--- src/rtl/ysyx_2022040010_lsu_if.sv ---
// rtl/ysyx_2022040010_lsu_if.sv - pipeline and data-memory bus signals of the load/store unit
interface ysyx_2022040010_lsu_if;
    logic        ex_valid;
    logic        ex_we;
    logic [1:0]  ex_size;
    logic        ex_unsigned;
    logic [63:0] ex_addr;
    logic [63:0] ex_wdata;
    logic        stall;
    logic        mem_req;
    logic        mem_we;
    logic [63:0] mem_addr;
    logic [7:0]  mem_wstrb;
    logic [63:0] mem_wdata;
    logic        mem_gnt;
    logic        mem_rvalid;
    logic [63:0] mem_rdata;
    logic        resp_valid;
    logic [63:0] resp_data;
    logic        resp_err;

    modport master (
        input  ex_valid, ex_we, ex_size, ex_unsigned, ex_addr, ex_wdata,
        input  mem_gnt, mem_rvalid, mem_rdata,
        output stall, mem_req, mem_we, mem_addr, mem_wstrb, mem_wdata,
        output resp_valid, resp_data, resp_err
    );

    modport slave (
        output ex_valid, ex_we, ex_size, ex_unsigned, ex_addr, ex_wdata,
        output mem_gnt, mem_rvalid, mem_rdata,
        input  stall, mem_req, mem_we, mem_addr, mem_wstrb, mem_wdata,
        input  resp_valid, resp_data, resp_err
    );
endinterface

--- src/rtl/ysyx_2022040010_lsu.sv ---
// rtl/ysyx_2022040010_lsu.sv - load/store unit: aligned bus request, lane extraction, timeout
module ysyx_2022040010_lsu #(
    parameter int TIMEOUT = 255
) (
    input logic                   clk,
    input logic                   rst,
    ysyx_2022040010_lsu_if.master bus
);
    localparam int CW = $clog2(TIMEOUT);

    typedef enum logic [1:0] {S_IDLE, S_REQ, S_WAIT, S_RESP} state_t;

    state_t      r_state;
    state_t      w_next;
    logic        r_we;
    logic        r_unsigned;
    logic [1:0]  r_size;
    logic [63:0] r_addr;
    logic [63:0] r_wdata;
    logic [7:0]  r_wstrb;
    logic [CW-1:0] r_cnt;
    logic [63:0] r_resp_data;
    logic        r_resp_err;

    logic        w_misaligned;
    logic        w_limit;
    logic [7:0]  w_base_mask;
    logic [63:0] w_lane;
    logic [63:0] w_load_data;

    always_comb begin
        w_misaligned = 1'b0;
        w_base_mask  = 8'h01;
        case (bus.ex_size)
            2'd0: begin w_misaligned = 1'b0;                w_base_mask = 8'h01; end
            2'd1: begin w_misaligned = bus.ex_addr[0];      w_base_mask = 8'h03; end
            2'd2: begin w_misaligned = |bus.ex_addr[1:0];   w_base_mask = 8'h0F; end
            default: begin w_misaligned = |bus.ex_addr[2:0]; w_base_mask = 8'hFF; end
        endcase
    end

    // The addressed lane is moved down to bit 0 before size extraction.
    assign w_lane = bus.mem_rdata >> {r_addr[2:0], 3'b000};

    always_comb begin
        w_load_data = w_lane;
        case (r_size)
            2'd0: w_load_data = r_unsigned ? {56'b0, w_lane[7:0]}  : {{56{w_lane[7]}},  w_lane[7:0]};
            2'd1: w_load_data = r_unsigned ? {48'b0, w_lane[15:0]} : {{48{w_lane[15]}}, w_lane[15:0]};
            2'd2: w_load_data = r_unsigned ? {32'b0, w_lane[31:0]} : {{32{w_lane[31]}}, w_lane[31:0]};
            default: w_load_data = w_lane;
        endcase
    end

    assign w_limit = (r_cnt == CW'(TIMEOUT - 1));

    always_ff @(posedge clk) begin
        if (rst) begin
            r_state <= S_IDLE;
        end else begin
            r_state <= w_next;
        end
    end

    always_comb begin
        w_next         = r_state;
        bus.stall      = 1'b0;
        bus.mem_req    = 1'b0;
        bus.mem_we     = 1'b0;
        bus.mem_addr   = 64'h0;
        bus.mem_wstrb  = 8'h0;
        bus.mem_wdata  = 64'h0;
        bus.resp_valid = 1'b0;
        bus.resp_data  = 64'h0;
        bus.resp_err   = 1'b0;
        case (r_state)
            S_IDLE: begin
                bus.stall = bus.ex_valid;
                if (bus.ex_valid) begin
                    w_next = w_misaligned ? S_RESP : S_REQ;
                end
            end
            S_REQ: begin
                bus.stall     = 1'b1;
                bus.mem_req   = 1'b1;
                bus.mem_we    = r_we;
                bus.mem_addr  = {r_addr[63:3], 3'b000};
                bus.mem_wstrb = r_wstrb;
                bus.mem_wdata = r_wdata;
                if (bus.mem_gnt) begin
                    w_next = S_WAIT;
                end else if (w_limit) begin
                    w_next = S_RESP;
                end
            end
            S_WAIT: begin
                bus.stall = 1'b1;
                if (bus.mem_rvalid) begin
                    w_next = S_RESP;
                end else if (w_limit) begin
                    w_next = S_RESP;
                end
            end
            default: begin
                bus.resp_valid = 1'b1;
                bus.resp_data  = r_resp_data;
                bus.resp_err   = r_resp_err;
                w_next         = S_IDLE;
            end
        endcase
    end

    // Completion in the limit cycle takes priority over the timeout abort.
    always_ff @(posedge clk) begin
        if (rst) begin
            r_we        <= 1'b0;
            r_unsigned  <= 1'b0;
            r_size      <= 2'd0;
            r_addr      <= 64'h0;
            r_wdata     <= 64'h0;
            r_wstrb     <= 8'h0;
            r_cnt       <= '0;
            r_resp_data <= 64'h0;
            r_resp_err  <= 1'b0;
        end else begin
            case (r_state)
                S_IDLE: begin
                    if (bus.ex_valid) begin
                        r_we        <= bus.ex_we;
                        r_unsigned  <= bus.ex_unsigned;
                        r_size      <= bus.ex_size;
                        r_addr      <= bus.ex_addr;
                        r_wdata     <= bus.ex_wdata << {bus.ex_addr[2:0], 3'b000};
                        r_wstrb     <= bus.ex_we ? (w_base_mask << bus.ex_addr[2:0]) : 8'h0;
                        r_cnt       <= '0;
                        r_resp_data <= 64'h0;
                        r_resp_err  <= w_misaligned;
                    end
                end
                S_REQ: begin
                    r_cnt <= r_cnt + CW'(1);
                    if (!bus.mem_gnt && w_limit) begin
                        r_resp_data <= 64'h0;
                        r_resp_err  <= 1'b1;
                    end
                end
                S_WAIT: begin
                    r_cnt <= r_cnt + CW'(1);
                    if (bus.mem_rvalid) begin
                        r_resp_data <= r_we ? 64'h0 : w_load_data;
                        r_resp_err  <= 1'b0;
                    end else if (w_limit) begin
                        r_resp_data <= 64'h0;
                        r_resp_err  <= 1'b1;
                    end
                end
                default: begin
                end
            endcase
        end
    end
endmodule

--- src/flat_wrapper.sv ---
// flat-port wrapper written by rule: the top's interface ports become plain ports
module ysyx_2022040010_lsu_flat 
#(
    parameter int TIMEOUT = 255
)
  (clk, rst, bus_ex_valid, bus_ex_we, bus_ex_size, bus_ex_unsigned, bus_ex_addr, bus_ex_wdata, bus_mem_gnt, bus_mem_rvalid, bus_mem_rdata, bus_stall, bus_mem_req, bus_mem_we, bus_mem_addr, bus_mem_wstrb, bus_mem_wdata, bus_resp_valid, bus_resp_data, bus_resp_err);
  ysyx_2022040010_lsu_if bus_i ();
  input logic clk;
  input logic rst;
  input wire logic [$bits(bus_i.ex_valid)-1:0] bus_ex_valid;
  input wire logic [$bits(bus_i.ex_we)-1:0] bus_ex_we;
  input wire logic [$bits(bus_i.ex_size)-1:0] bus_ex_size;
  input wire logic [$bits(bus_i.ex_unsigned)-1:0] bus_ex_unsigned;
  input wire logic [$bits(bus_i.ex_addr)-1:0] bus_ex_addr;
  input wire logic [$bits(bus_i.ex_wdata)-1:0] bus_ex_wdata;
  input wire logic [$bits(bus_i.mem_gnt)-1:0] bus_mem_gnt;
  input wire logic [$bits(bus_i.mem_rvalid)-1:0] bus_mem_rvalid;
  input wire logic [$bits(bus_i.mem_rdata)-1:0] bus_mem_rdata;
  output wire logic [$bits(bus_i.stall)-1:0] bus_stall;
  output wire logic [$bits(bus_i.mem_req)-1:0] bus_mem_req;
  output wire logic [$bits(bus_i.mem_we)-1:0] bus_mem_we;
  output wire logic [$bits(bus_i.mem_addr)-1:0] bus_mem_addr;
  output wire logic [$bits(bus_i.mem_wstrb)-1:0] bus_mem_wstrb;
  output wire logic [$bits(bus_i.mem_wdata)-1:0] bus_mem_wdata;
  output wire logic [$bits(bus_i.resp_valid)-1:0] bus_resp_valid;
  output wire logic [$bits(bus_i.resp_data)-1:0] bus_resp_data;
  output wire logic [$bits(bus_i.resp_err)-1:0] bus_resp_err;
  assign bus_i.ex_valid = bus_ex_valid;
  assign bus_i.ex_we = bus_ex_we;
  assign bus_i.ex_size = bus_ex_size;
  assign bus_i.ex_unsigned = bus_ex_unsigned;
  assign bus_i.ex_addr = bus_ex_addr;
  assign bus_i.ex_wdata = bus_ex_wdata;
  assign bus_i.mem_gnt = bus_mem_gnt;
  assign bus_i.mem_rvalid = bus_mem_rvalid;
  assign bus_i.mem_rdata = bus_mem_rdata;
  assign bus_stall = bus_i.stall;
  assign bus_mem_req = bus_i.mem_req;
  assign bus_mem_we = bus_i.mem_we;
  assign bus_mem_addr = bus_i.mem_addr;
  assign bus_mem_wstrb = bus_i.mem_wstrb;
  assign bus_mem_wdata = bus_i.mem_wdata;
  assign bus_resp_valid = bus_i.resp_valid;
  assign bus_resp_data = bus_i.resp_data;
  assign bus_resp_err = bus_i.resp_err;
  ysyx_2022040010_lsu #(.TIMEOUT(TIMEOUT)) u_core (.clk(clk), .rst(rst), .bus(bus_i));
endmodule
--- config.mk ---
export PLATFORM = ihp-sg13g2
export DESIGN_NAME = ysyx_2022040010_lsu_flat
export DESIGN_NICKNAME = d
export VERILOG_FILES = /design/src/rtl/ysyx_2022040010_lsu_if.sv /design/src/rtl/ysyx_2022040010_lsu.sv /design/src/flat_wrapper.sv
export SDC_FILE = /design/constraint.sdc
export NUM_CORES = 1
export LEC_CHECK = 0
export BUFFER_PORTS_ARGS = -buffer_cell sg13g2_buf_2
export CAP_MARGIN = 30
export CORE_MARGIN = 20
export CORE_UTILIZATION = 50
export DETAILED_ROUTE_END_ITERATION = 16
export GPL_ROUTABILITY_DRIVEN = 0
export PLACE_DENSITY = 0.74
export SETUP_SLACK_MARGIN = 0.4
export SLEW_MARGIN = 15
export SYNTH_ARGS = -nofsm -noshare
export SYNTH_HDL_FRONTEND = slang
export SYNTH_SLANG_ARGS = --single-unit
--- constraint.sdc ---
create_clock -name clk -period 2.77 [get_ports clk]
set_input_delay 0.554 -clock clk [delete_from_list [all_inputs] [get_ports clk]]
set_output_delay 0.554 -clock clk [all_outputs]
set_load 0.005 [all_outputs]
==> impl_metrics.toml, run 1 <==
[place]
io_buffer_count = 402
placed_area_um2 = 29800
dpl.hpwl_um = 57230

[sta]
final-hold-violation-count = 0
slew-limit-headroom_pct = 83.85
period_needed_ns = 2.200
slew_viol_final = 0
max_freq_mhz = 454.6
rsz0062_at_grt = "no"
fin_skew_ns = 0.01284
drv_fanout = 0
setup_violations = 0
worst_pin_slew_ns = 0.4049
period_share_pct = 79.41
fin_tns_setup_ns = 0

[setup_path]
reg2reg_depth = 9
cp.depth = 8
worstSetupEndpoint = "bus_resp_data[27]"
cpPeakStageDelay_ns = 0.24
cp-startpoint = "u_core.r_state[0]"
slowest_stage = "dfrbpq_1"
crit_buf_inv = 6
path_cells = "buf_1, inv_1, nor2_2, buf_2, buf_1, buf_1, and2_1, buf_2"
crit_arrival_ns = 1.65
reg2reg_to = "u_core.r_resp_data[59]"
criticalPathCategory = "flop to output port"
crit_path_start_kind = "flop"
critPathRequiredTime_ns = 2.22
r2r_slack_ns = 0.70
end_kind = "output port"
cp_max_fo = 8
crit_family = "buffers and inverters"
critPathMostFrequentCell = "buf_1"
reg2reg_from = "u_core.r_addr[1]"

[cells_and_area]
fill_cells = 2478
fin_area_um2 = 31210
register_area_um2 = 10530
layout_commonest_cell = "buf_2"
fin_nets = 2485
multi_input_area_um2 = 12470
mostFrequentLayoutCells = "408 x buf_2, 246 x nand2_1, 216 x and2_1"
antenna_cells = 0
drive_above_1_share_pct = 19.70
utilization_pct = 65.60
synthToLayoutAreaGrowth_pct = 27.73

[global_routing]
track_usage_pct = 12.79
grt_use_metal3_pct = 20.13
grt_pass1_wl_um = 101000
use_metal4_pct = 0.7391
grt_busiest_layer = "Metal2"
gr-total-overflow = 0
antenna_found_initial = 0
grt_max_degree = 9
grt_pass1_vias = 13640
use_metal2_pct = 31.56

[floorplanning]
dieArea_um2 = 68150
initial_core_util_pct = 51.36
std_cell_rows = 57
taps = 0
die_h_um = 261.1
fp.dieW_um = 261.1
coreArea_um2 = 47570
pin_count = 406

[synth]
yosys.area.top_type = "dfrbpq_1"
ys_types = 36
yosysSeqAreaShare_pct = 43.11
avgSynthCellArea_um2 = 15.39
ys_warn_count = 1
synth_top_area_share_pct = 43.11
synthesis.area_um2 = 24430
synth_area_leaders = "dfrbpq_1 43%, mux2_1 10%, and2_1 8.0%"
syn_inst = 1588
ys_seq_elements = 215
synth_ff_type = "dfrbpq_1"

[clock_tree]
htree_levels = 2
holdBufCountCts = 0
cts.sinks = 215
cts_buffers = 32
cts_tree = "done"
path_clk_slew_ns = 0.03
cts-root-buf = "buf_8"
insertion_delay_ns = 0.31
ctsLongestPathBuffers = 3

[routing]
viasPerCell = 5.945
ant_nets = 0
drc = 0
drt_wl_total_um = 68590
vias = 13580
drt-initial-drc-count = 932
first_pass_iters = 5
post_drt_wl_per_cell_um = 30.03

[power]
sw_frac_of_total_pct = 20.79
switchingPower_uw = 1723
intPower_uw = 6564
leakage_uw = 1.194
clockPowerShare_pct = 30.0
pwr-share-seq_pct = 54.5
ir_drop_mv = 8.365
p_comb_share_pct = 15.5
power_density_nw_per_um2 = 265.6

[min_path]
hp-class = "flop to flop"

[outcome]
status = "completed"

[job]
drv_cap = 0
## worst min-delay path by stage
stage / start / end / slack, ns / cells after the start
floorplan: u_core.r_wstrb[6] / u_core.r_wstrb[6] / 0.26 / 2
global placement: u_core.r_resp_data[32] / u_core.r_resp_data[32] / 0.27 / 2
detailed placement: u_core.r_resp_data[57] / u_core.r_resp_data[57] / 0.28 / 2
CTS: u_core.r_resp_data[57] / u_core.r_resp_data[57] / 0.28 / 2
global route: u_core.r_resp_data[60] / u_core.r_resp_data[60] / 0.30 / 2
finish: u_core.r_resp_data[42] / u_core.r_resp_data[42] / 0.28 / 2
## final cells by class
cell class	instances	share of cell area (%)
clock inverters	1	0.01744
multi-input cells	1192	39.97
repair buffers	593	16.19
flip-flops and latches	215	33.75
inverters	32	0.5581
tie cells	218	5.070
clock buffers	33	4.448
## power by group through the flow
stage | sequential, uW | clock, uW | combinational [uW]
floorplan | 4520 | 0 | 839
global placement | 4550 | 0 | 1220
detailed placement | 4550 | 0 | 1250
CTS | 4520 | 2510 | 1260
global route | 4530 | 2620 | 1400
finish | 4520 | 2490 | 1280
## flip-flops by register name, indices dropped and copies added, names as in the netlist
| signal | count |
|---|---|
| u_core.r_resp_err | 1 |
| u_core.r_wstrb | 8 |
| u_core.r_addr | 64 |
| u_core.r_state | 2 |
| u_core.r_wdata | 64 |
| u_core.r_cnt | 8 |
| u_core.r_we | 1 |
| u_core.r_resp_data | 64 |
| u_core.r_size | 2 |
| u_core.r_unsigned | 1 |
## timing repair
action / 4_1_cts / 5_1_grt
setup endpoints to repair: 23 / 53
setup buffers: 0 / 0
gates resized for setup: 1 / 5
## worst reg2reg max path: stages, from the launching register on
cell,delay [ns]
dfrbpq_1,0.21
buf_1,0.21
mux2_1,0.25
mux4_1,0.26
a22oi_1,0.25
o21ai_1,0.24
buf_1,0.17
buf_1,0.16
a21oi_1,0.11
o21ai_1,0.08
## stage by stage
step                      power, uW  std cells  worst slack [ns]  hold WS (ns)
final                          8288       2284            0.5704        0.2799
after global routing           8553       2284            0.4009        0.2961
after CTS                      8287       2284            0.4472        0.2829
after global placement         5773       2250            0.7240        0.2708
after detailed placement       5800       2250            0.6289        0.2757
after floorplan                5357       1804             1.220        0.2614
## metal layers
| metal | routed length [um] | share of wire, % | up-vias |
|---|---|---|---|
| Metal1 | - | - | 6758 |
| Metal2 | 33860 | 49 | 6282 |
| Metal3 | 30250 | 44 | 521 |
| Metal4 | 4378 | 6.4 | 18 |
| Metal5 | 107 | 0.16 | - |
## cell families after synthesis
family,synth area share [%]
and+or+nand+nor,23.74
AOI/OAI and AO/OA,13.02
DFF,43.11
buffers and inverters,5.793
muxes,14.16
xor gates and xnor gates,0.1188
other,0.05941
## synth_stat cells, types with 6 or more instances
master	n
or3_1	6
inv_1	32
or2_1	7
and2_1	216
nor2_1	129
a22oi_1	56
buf_4	9
nand2b_1	24
a21oi_1	146
dfrbpq_1	215
buf_2	21
nand2_1	246
mux2_1	134
nor2b_1	15
a221oi_1	17
mux4_1	27
buf_1	114
nand3_1	9
o21ai_1	92
a21o_1	12
nor3_1	38
Power figures use the tool's default switching activity.
==> run 2: changes to the inputs <==
CORE_UTILIZATION = 49   (was 50)
PLACE_DENSITY = 0.75   (was 0.74)
clock period = 2 ns   (was 2.77 ns; I/O delays follow)
==> run 2 against run 1 <==
Hold slack got worse by 0.013 ns; die area rose by 1.7%; setup slack got worse by 0.19 ns; global-route usage barely moved.
==> impl_metrics.toml, run 2 (synthesized netlist as in run 1, its figures left out) <==
[outcome]
status = "completed"

[setup_path]
cp_max_fo = 8
crit_family = "buffers and inverters"
end_kind = "output port"
critPathMostFrequentCell = "buf_8"
cpPeakStageDelay_ns = 0.21
criticalPathCategory = "flop to output port"
cp.depth = 7
path_cells = "nor2b_2, buf_8, buf_1, buf_8, buf_8, and2_2, buf_8"
crit_buf_inv = 5
crit_arrival_ns = 1.22
reg2reg_depth = 8
critPathRequiredTime_ns = 1.60
slowest_stage = "dfrbpq_2"
crit_path_start_kind = "flop"

[routing]
viasPerCell = 5.885
drc = 0
post_drt_wl_per_cell_um = 30.00
vias = 13670
wl_metal2_um = 35110
routed-wl-metal3_um = 30620
top_layer = "Metal5"
first_pass_iters = 4
dr_wl_metal4_um = 3880
drt-initial-drc-count = 850
drt_wl_total_um = 69690
ant_nets = 0

[clock_tree]
cts_tree = "done"
ctsLongestPathBuffers = 3
cts_buffers = 32
cts-root-buf = "buf_8"
insertion_delay_ns = 0.31
cts.sinks = 215
htree_levels = 2
path_clk_slew_ns = 0.03
holdBufCountCts = 0

[floorplanning]
initial_core_util_pct = 50.04
coreArea_um2 = 48830
pin_count = 406
die_h_um = 263.3
std_cell_rows = 58
taps = 0
dieArea_um2 = 69330
fp.dieW_um = 263.3

[sta]
fin_tns_setup_ns = 0
setup_violations = 0
setup_ws_ns = 0.3755
drv_fanout = 0
fin_skew_ns = 0.006214
slew-limit-headroom_pct = 81.72
period_needed_ns = 1.625
final-hold-violation-count = 0
rsz0062_at_grt = "yes"
worst_pin_slew_ns = 0.4584
period_share_pct = 81.23
max_freq_mhz = 615.6
slew_viol_final = 0

[min_path]
hold_depth = 3
hp-class = "primary input to flop"

[power]
ir_drop_mv = 14.63
leakage_uw = 1.244
power_density_nw_per_um2 = 363.4

[cells_and_area]
reg_top3 = "u_core.r_addr: 64 flops, u_core.r_resp_data: 64 flops, u_core.r_wdata: 64 flops"
drive_above_1_share_pct = 23.25
antenna_cells = 0
layout_commonest_cell = "buf_2"
synthToLayoutAreaGrowth_pct = 32.05
mostFrequentLayoutCells = "440 x buf_2, 245 x nand2_1, 215 x tiehi"
fin_nets = 2524

[place]
dpl.hpwl_um = 57970
io_buffer_count = 402
place_ws_ns = 0.2390

[global_routing]
track_usage_pct = 12.77
grt_max_degree = 9
grt_pass1_wl_um = 102200
gr-total-overflow = 0
grt_pass1_vias = 13870
antenna_found_initial = 0

[job]
drv_cap = 0
[run 2: cell types whose count changed in the layout (fill, tap and decap cells not counted), sizes merged]
cell  before  now
buf      626  665
[run 2: path summary, 6_finish.rpt]
check / to / slack, ns / from
setup / recovery: bus_mem_wstrb[1] / 0.38 / u_core.r_state[0]
hold / removal: u_core.r_addr[10] / 0.27 / bus_ex_addr[10]
setup reg to reg: u_core.r_resp_data[11] / 0.46 / u_core.r_addr[1]
hold reg to reg: u_core.r_resp_data[56] / 0.28 / u_core.r_resp_data[56]
[run 2: routing by layer]
layer / up-vias / track usage [%]
Metal1: 6828 / -
Metal2: 6341 / 31.75
Metal4: 13 / 0.8973
Metal3: 490 / 19.81
Metal5: - / 0
[run 2: what timing repair did]
item | in CTS | in global routing
gates cloned | 0 | 0
endpoints found under the setup margin | 245 | 261
setup buffers | 6 | 15
pin swaps | 0 | 4
gates resized for setup | 80 | 40
[run 2: report_power, final]
group | total, uW | internal [uW] | switching (uW)
Clock | 3460 | 2210 | 1250
Sequential | 6270 | 6160 | 106
Combinational | 2000 | 908 | 1090
Total | 11700 | 9270 | 2450
[run 2: worst min-delay path, stage by stage]
cell and delay [ns]:
buf_2 0.06, nand2_1 0.03, a21oi_1 0.05
[run 2: layout make-up]
class | count | area (um^2)
inverters | 32 | 181.4
tie cells | 218 | 1582
multi-input cells | 1192 | 12510
flip-flops and latches | 215 | 10540
repair buffers | 632 | 6058
clock buffers | 33 | 1388
clock inverters | 1 | 5.443
fillers | 2476 | 16570
[run 2: metrics by stage]
step	hold WS, ns	util (%)	instance area, um^2	instances	power [uW]
after global routing	0.2317	66.07	32260	2323	12090
after CTS	0.2357	65.44	31950	2308	11650
after floorplan	0.2614	-	26000	1804	7419
after global placement	0.2740	61.60	30080	2267	8056
after detailed placement	0.2761	61.62	30090	2268	8090
final	0.2664	66.07	32260	2323	11730
==> run 3: changes to the inputs <==
clock period = 1.3 ns   (was 2 ns; I/O delays follow)
==> run 3 against run 2 <==
The run now ends with setup timing unresolved; combinational power is 110% higher; cell count is 5.5% higher; power increased by 63%.
==> impl_metrics.toml, run 3 (synthesized netlist as in run 1, its figures left out) <==
[sta]
slew_viol_final = 0
period_share_pct = 112.8
drv_fanout = 0
worst_pin_slew_ns = 0.2343
setup_ws_ns = -0.1659
rsz0062_at_grt = "yes"
period_needed_ns = 1.466
final-hold-violation-count = 0
fin_tns_setup_ns = -17.30
setup_violations = 240
slew-limit-headroom_pct = 90.65
max_freq_mhz = 682.2
fin_skew_ns = 0.01189

[global_routing]
grt_pass1_wl_um = 105800
grt_max_degree = 9
gr-total-overflow = 0
antenna_found_initial = 0
track_usage_pct = 13.27
grt_pass1_vias = 14230

[clock_tree]
insertion_delay_ns = 0.31
cts_buffers = 32
htree_levels = 2
cts_tree = "done"
ctsLongestPathBuffers = 3
path_clk_slew_ns = 0.03
cts.sinks = 215
cts-root-buf = "buf_8"
holdBufCountCts = 0

[routing]
vias = 14280
ant_nets = 0
post_drt_wl_per_cell_um = 30.01
first_pass_iters = 5
drt-initial-drc-count = 964
viasPerCell = 5.827
drc = 0
drt_wl_total_um = 73530

[outcome]
violations = "setup timing"
status = "finished, violations left"

[setup_path]
crit_path_start_kind = "flop"
reg2reg_from = "u_core.r_addr[1]"
criticalPathCategory = "flop to flop"
end_kind = "flop"
crit_family = "simple AND/OR/NAND/NOR gates"
path_cells = "buf_2, nor2b_1, nand4_1, and3_1, o21ai_1, buf_4, buf_8, nor2_2, o21ai_1"
reg2reg_depth = 9
cpPeakStageDelay_ns = 0.19
cp_max_fo = 7
critPathRequiredTime_ns = 1.46
cp-startpoint = "u_core.r_addr[1]"
slowest_stage = "dfrbpq_2"
cp.depth = 9
critPathMostFrequentCell = "o21ai_1"
crit_buf_inv = 3
crit_arrival_ns = 1.63

[floorplanning]
dieArea_um2 = 69330
fp.dieW_um = 263.3
initial_core_util_pct = 50.04
pin_count = 406
taps = 0
die_h_um = 263.3
coreArea_um2 = 48830
std_cell_rows = 58

[cells_and_area]
layout_commonest_cell = "buf_2"
layoutNonFillerInstCount = 2450
drive_above_1_share_pct = 30.86
utilization_pct = 72.99
fill_cells = 2178
fin_nets = 2651
fin_area_um2 = 35640
reg_top3 = "u_core.r_addr: 64 flops, u_core.r_resp_data: 64 flops, u_core.r_wdata: 64 flops"
antenna_cells = 0
synthToLayoutAreaGrowth_pct = 45.86
mostFrequentLayoutCells = "464 x buf_2, 236 x nand2_1, 215 x tiehi"

[job]
drv_cap = 0

[power]
p_total_uw = 19090
leakage_uw = 1.135
power_density_nw_per_um2 = 535.7
ir_drop_mv = 55.05

[min_path]
hp-class = "primary input to flop"
hold_depth = 3
min_from = "bus_ex_addr[58]"

[place]
dpl.hpwl_um = 59260
placed_area_um2 = 31400
dp_cells = 2355
io_buffer_count = 402
-- run 3: cell types whose count changed in the layout (fill, tap and decap cells not counted), sizes merged --
| cell | previous run | this run |
|---|---|---|
| buf | 665 | 792 |
-- run 3: final timing paths --
kind,endpoint,slack (ns)
max,u_core.r_resp_data[38],-0.17
min,u_core.r_addr[58],0.13
max reg2reg,u_core.r_resp_data[38],-0.17
min reg2reg,u_core.r_resp_data[61],0.28
-- run 3: timing repair --
| action | CTS | global route |
|---|---|---|
| setup buffers | 31 | 30 |
| setup endpoints to repair | 417 | 417 |
| gates resized for setup | 230 | 106 |
| pin swaps | 50 | 46 |
-- run 3: area by class of cell --
| type | instances | area (um^2) | area share (%) |
|---|---|---|---|
| multi-input cells | 1192 | 12910 | 36.21 |
| flip-flops and latches | 215 | 10550 | 29.60 |
| repair buffers | 759 | 8999 | 25.25 |
| tie cells | 218 | 1582 | 4.439 |
| clock buffers | 33 | 1388 | 3.895 |
| inverters | 32 | 208.7 | 0.5855 |
| clock inverters | 1 | 5.443 | 0.01527 |
-- run 3: per-layer routing --
metal	track usage [%]	vias to the layer above	routed length (um)
Metal3	21.69	579	33240
Metal1	-	7112	-
Metal2	31.66	6579	35450
Metal5	0	-	36
Metal4	0.8345	6	4794
-- run 3: power by group --
group	internal [uW]	switching (uW)	total [uW]
sequential	9480	180	9660
clock	3390	1930	5330
combinational	2190	1920	4100
total	15100	4030	19100
-- run 3: tightest hold or removal path, cell delays in order --
cell	delay (ns)
buf_2	0.06
nand2_1	0.03
a21oi_1	0.05
-- run 3: metrics by stage --
| step | hold WS [ns] | setup WS (ns) |
|---|---|---|
| 3_5_place_dp | 0.2753 | -0.1374 |
| 4_1_cts | 0.1015 | -0.1129 |
| 3_3_place_gp | 0.2739 | -0.06970 |
| 5_1_grt | 0.1005 | -0.2105 |
| 2_1_floorplan | 0.2613 | 0.002490 |
| 6_report | 0.1272 | -0.1659 |
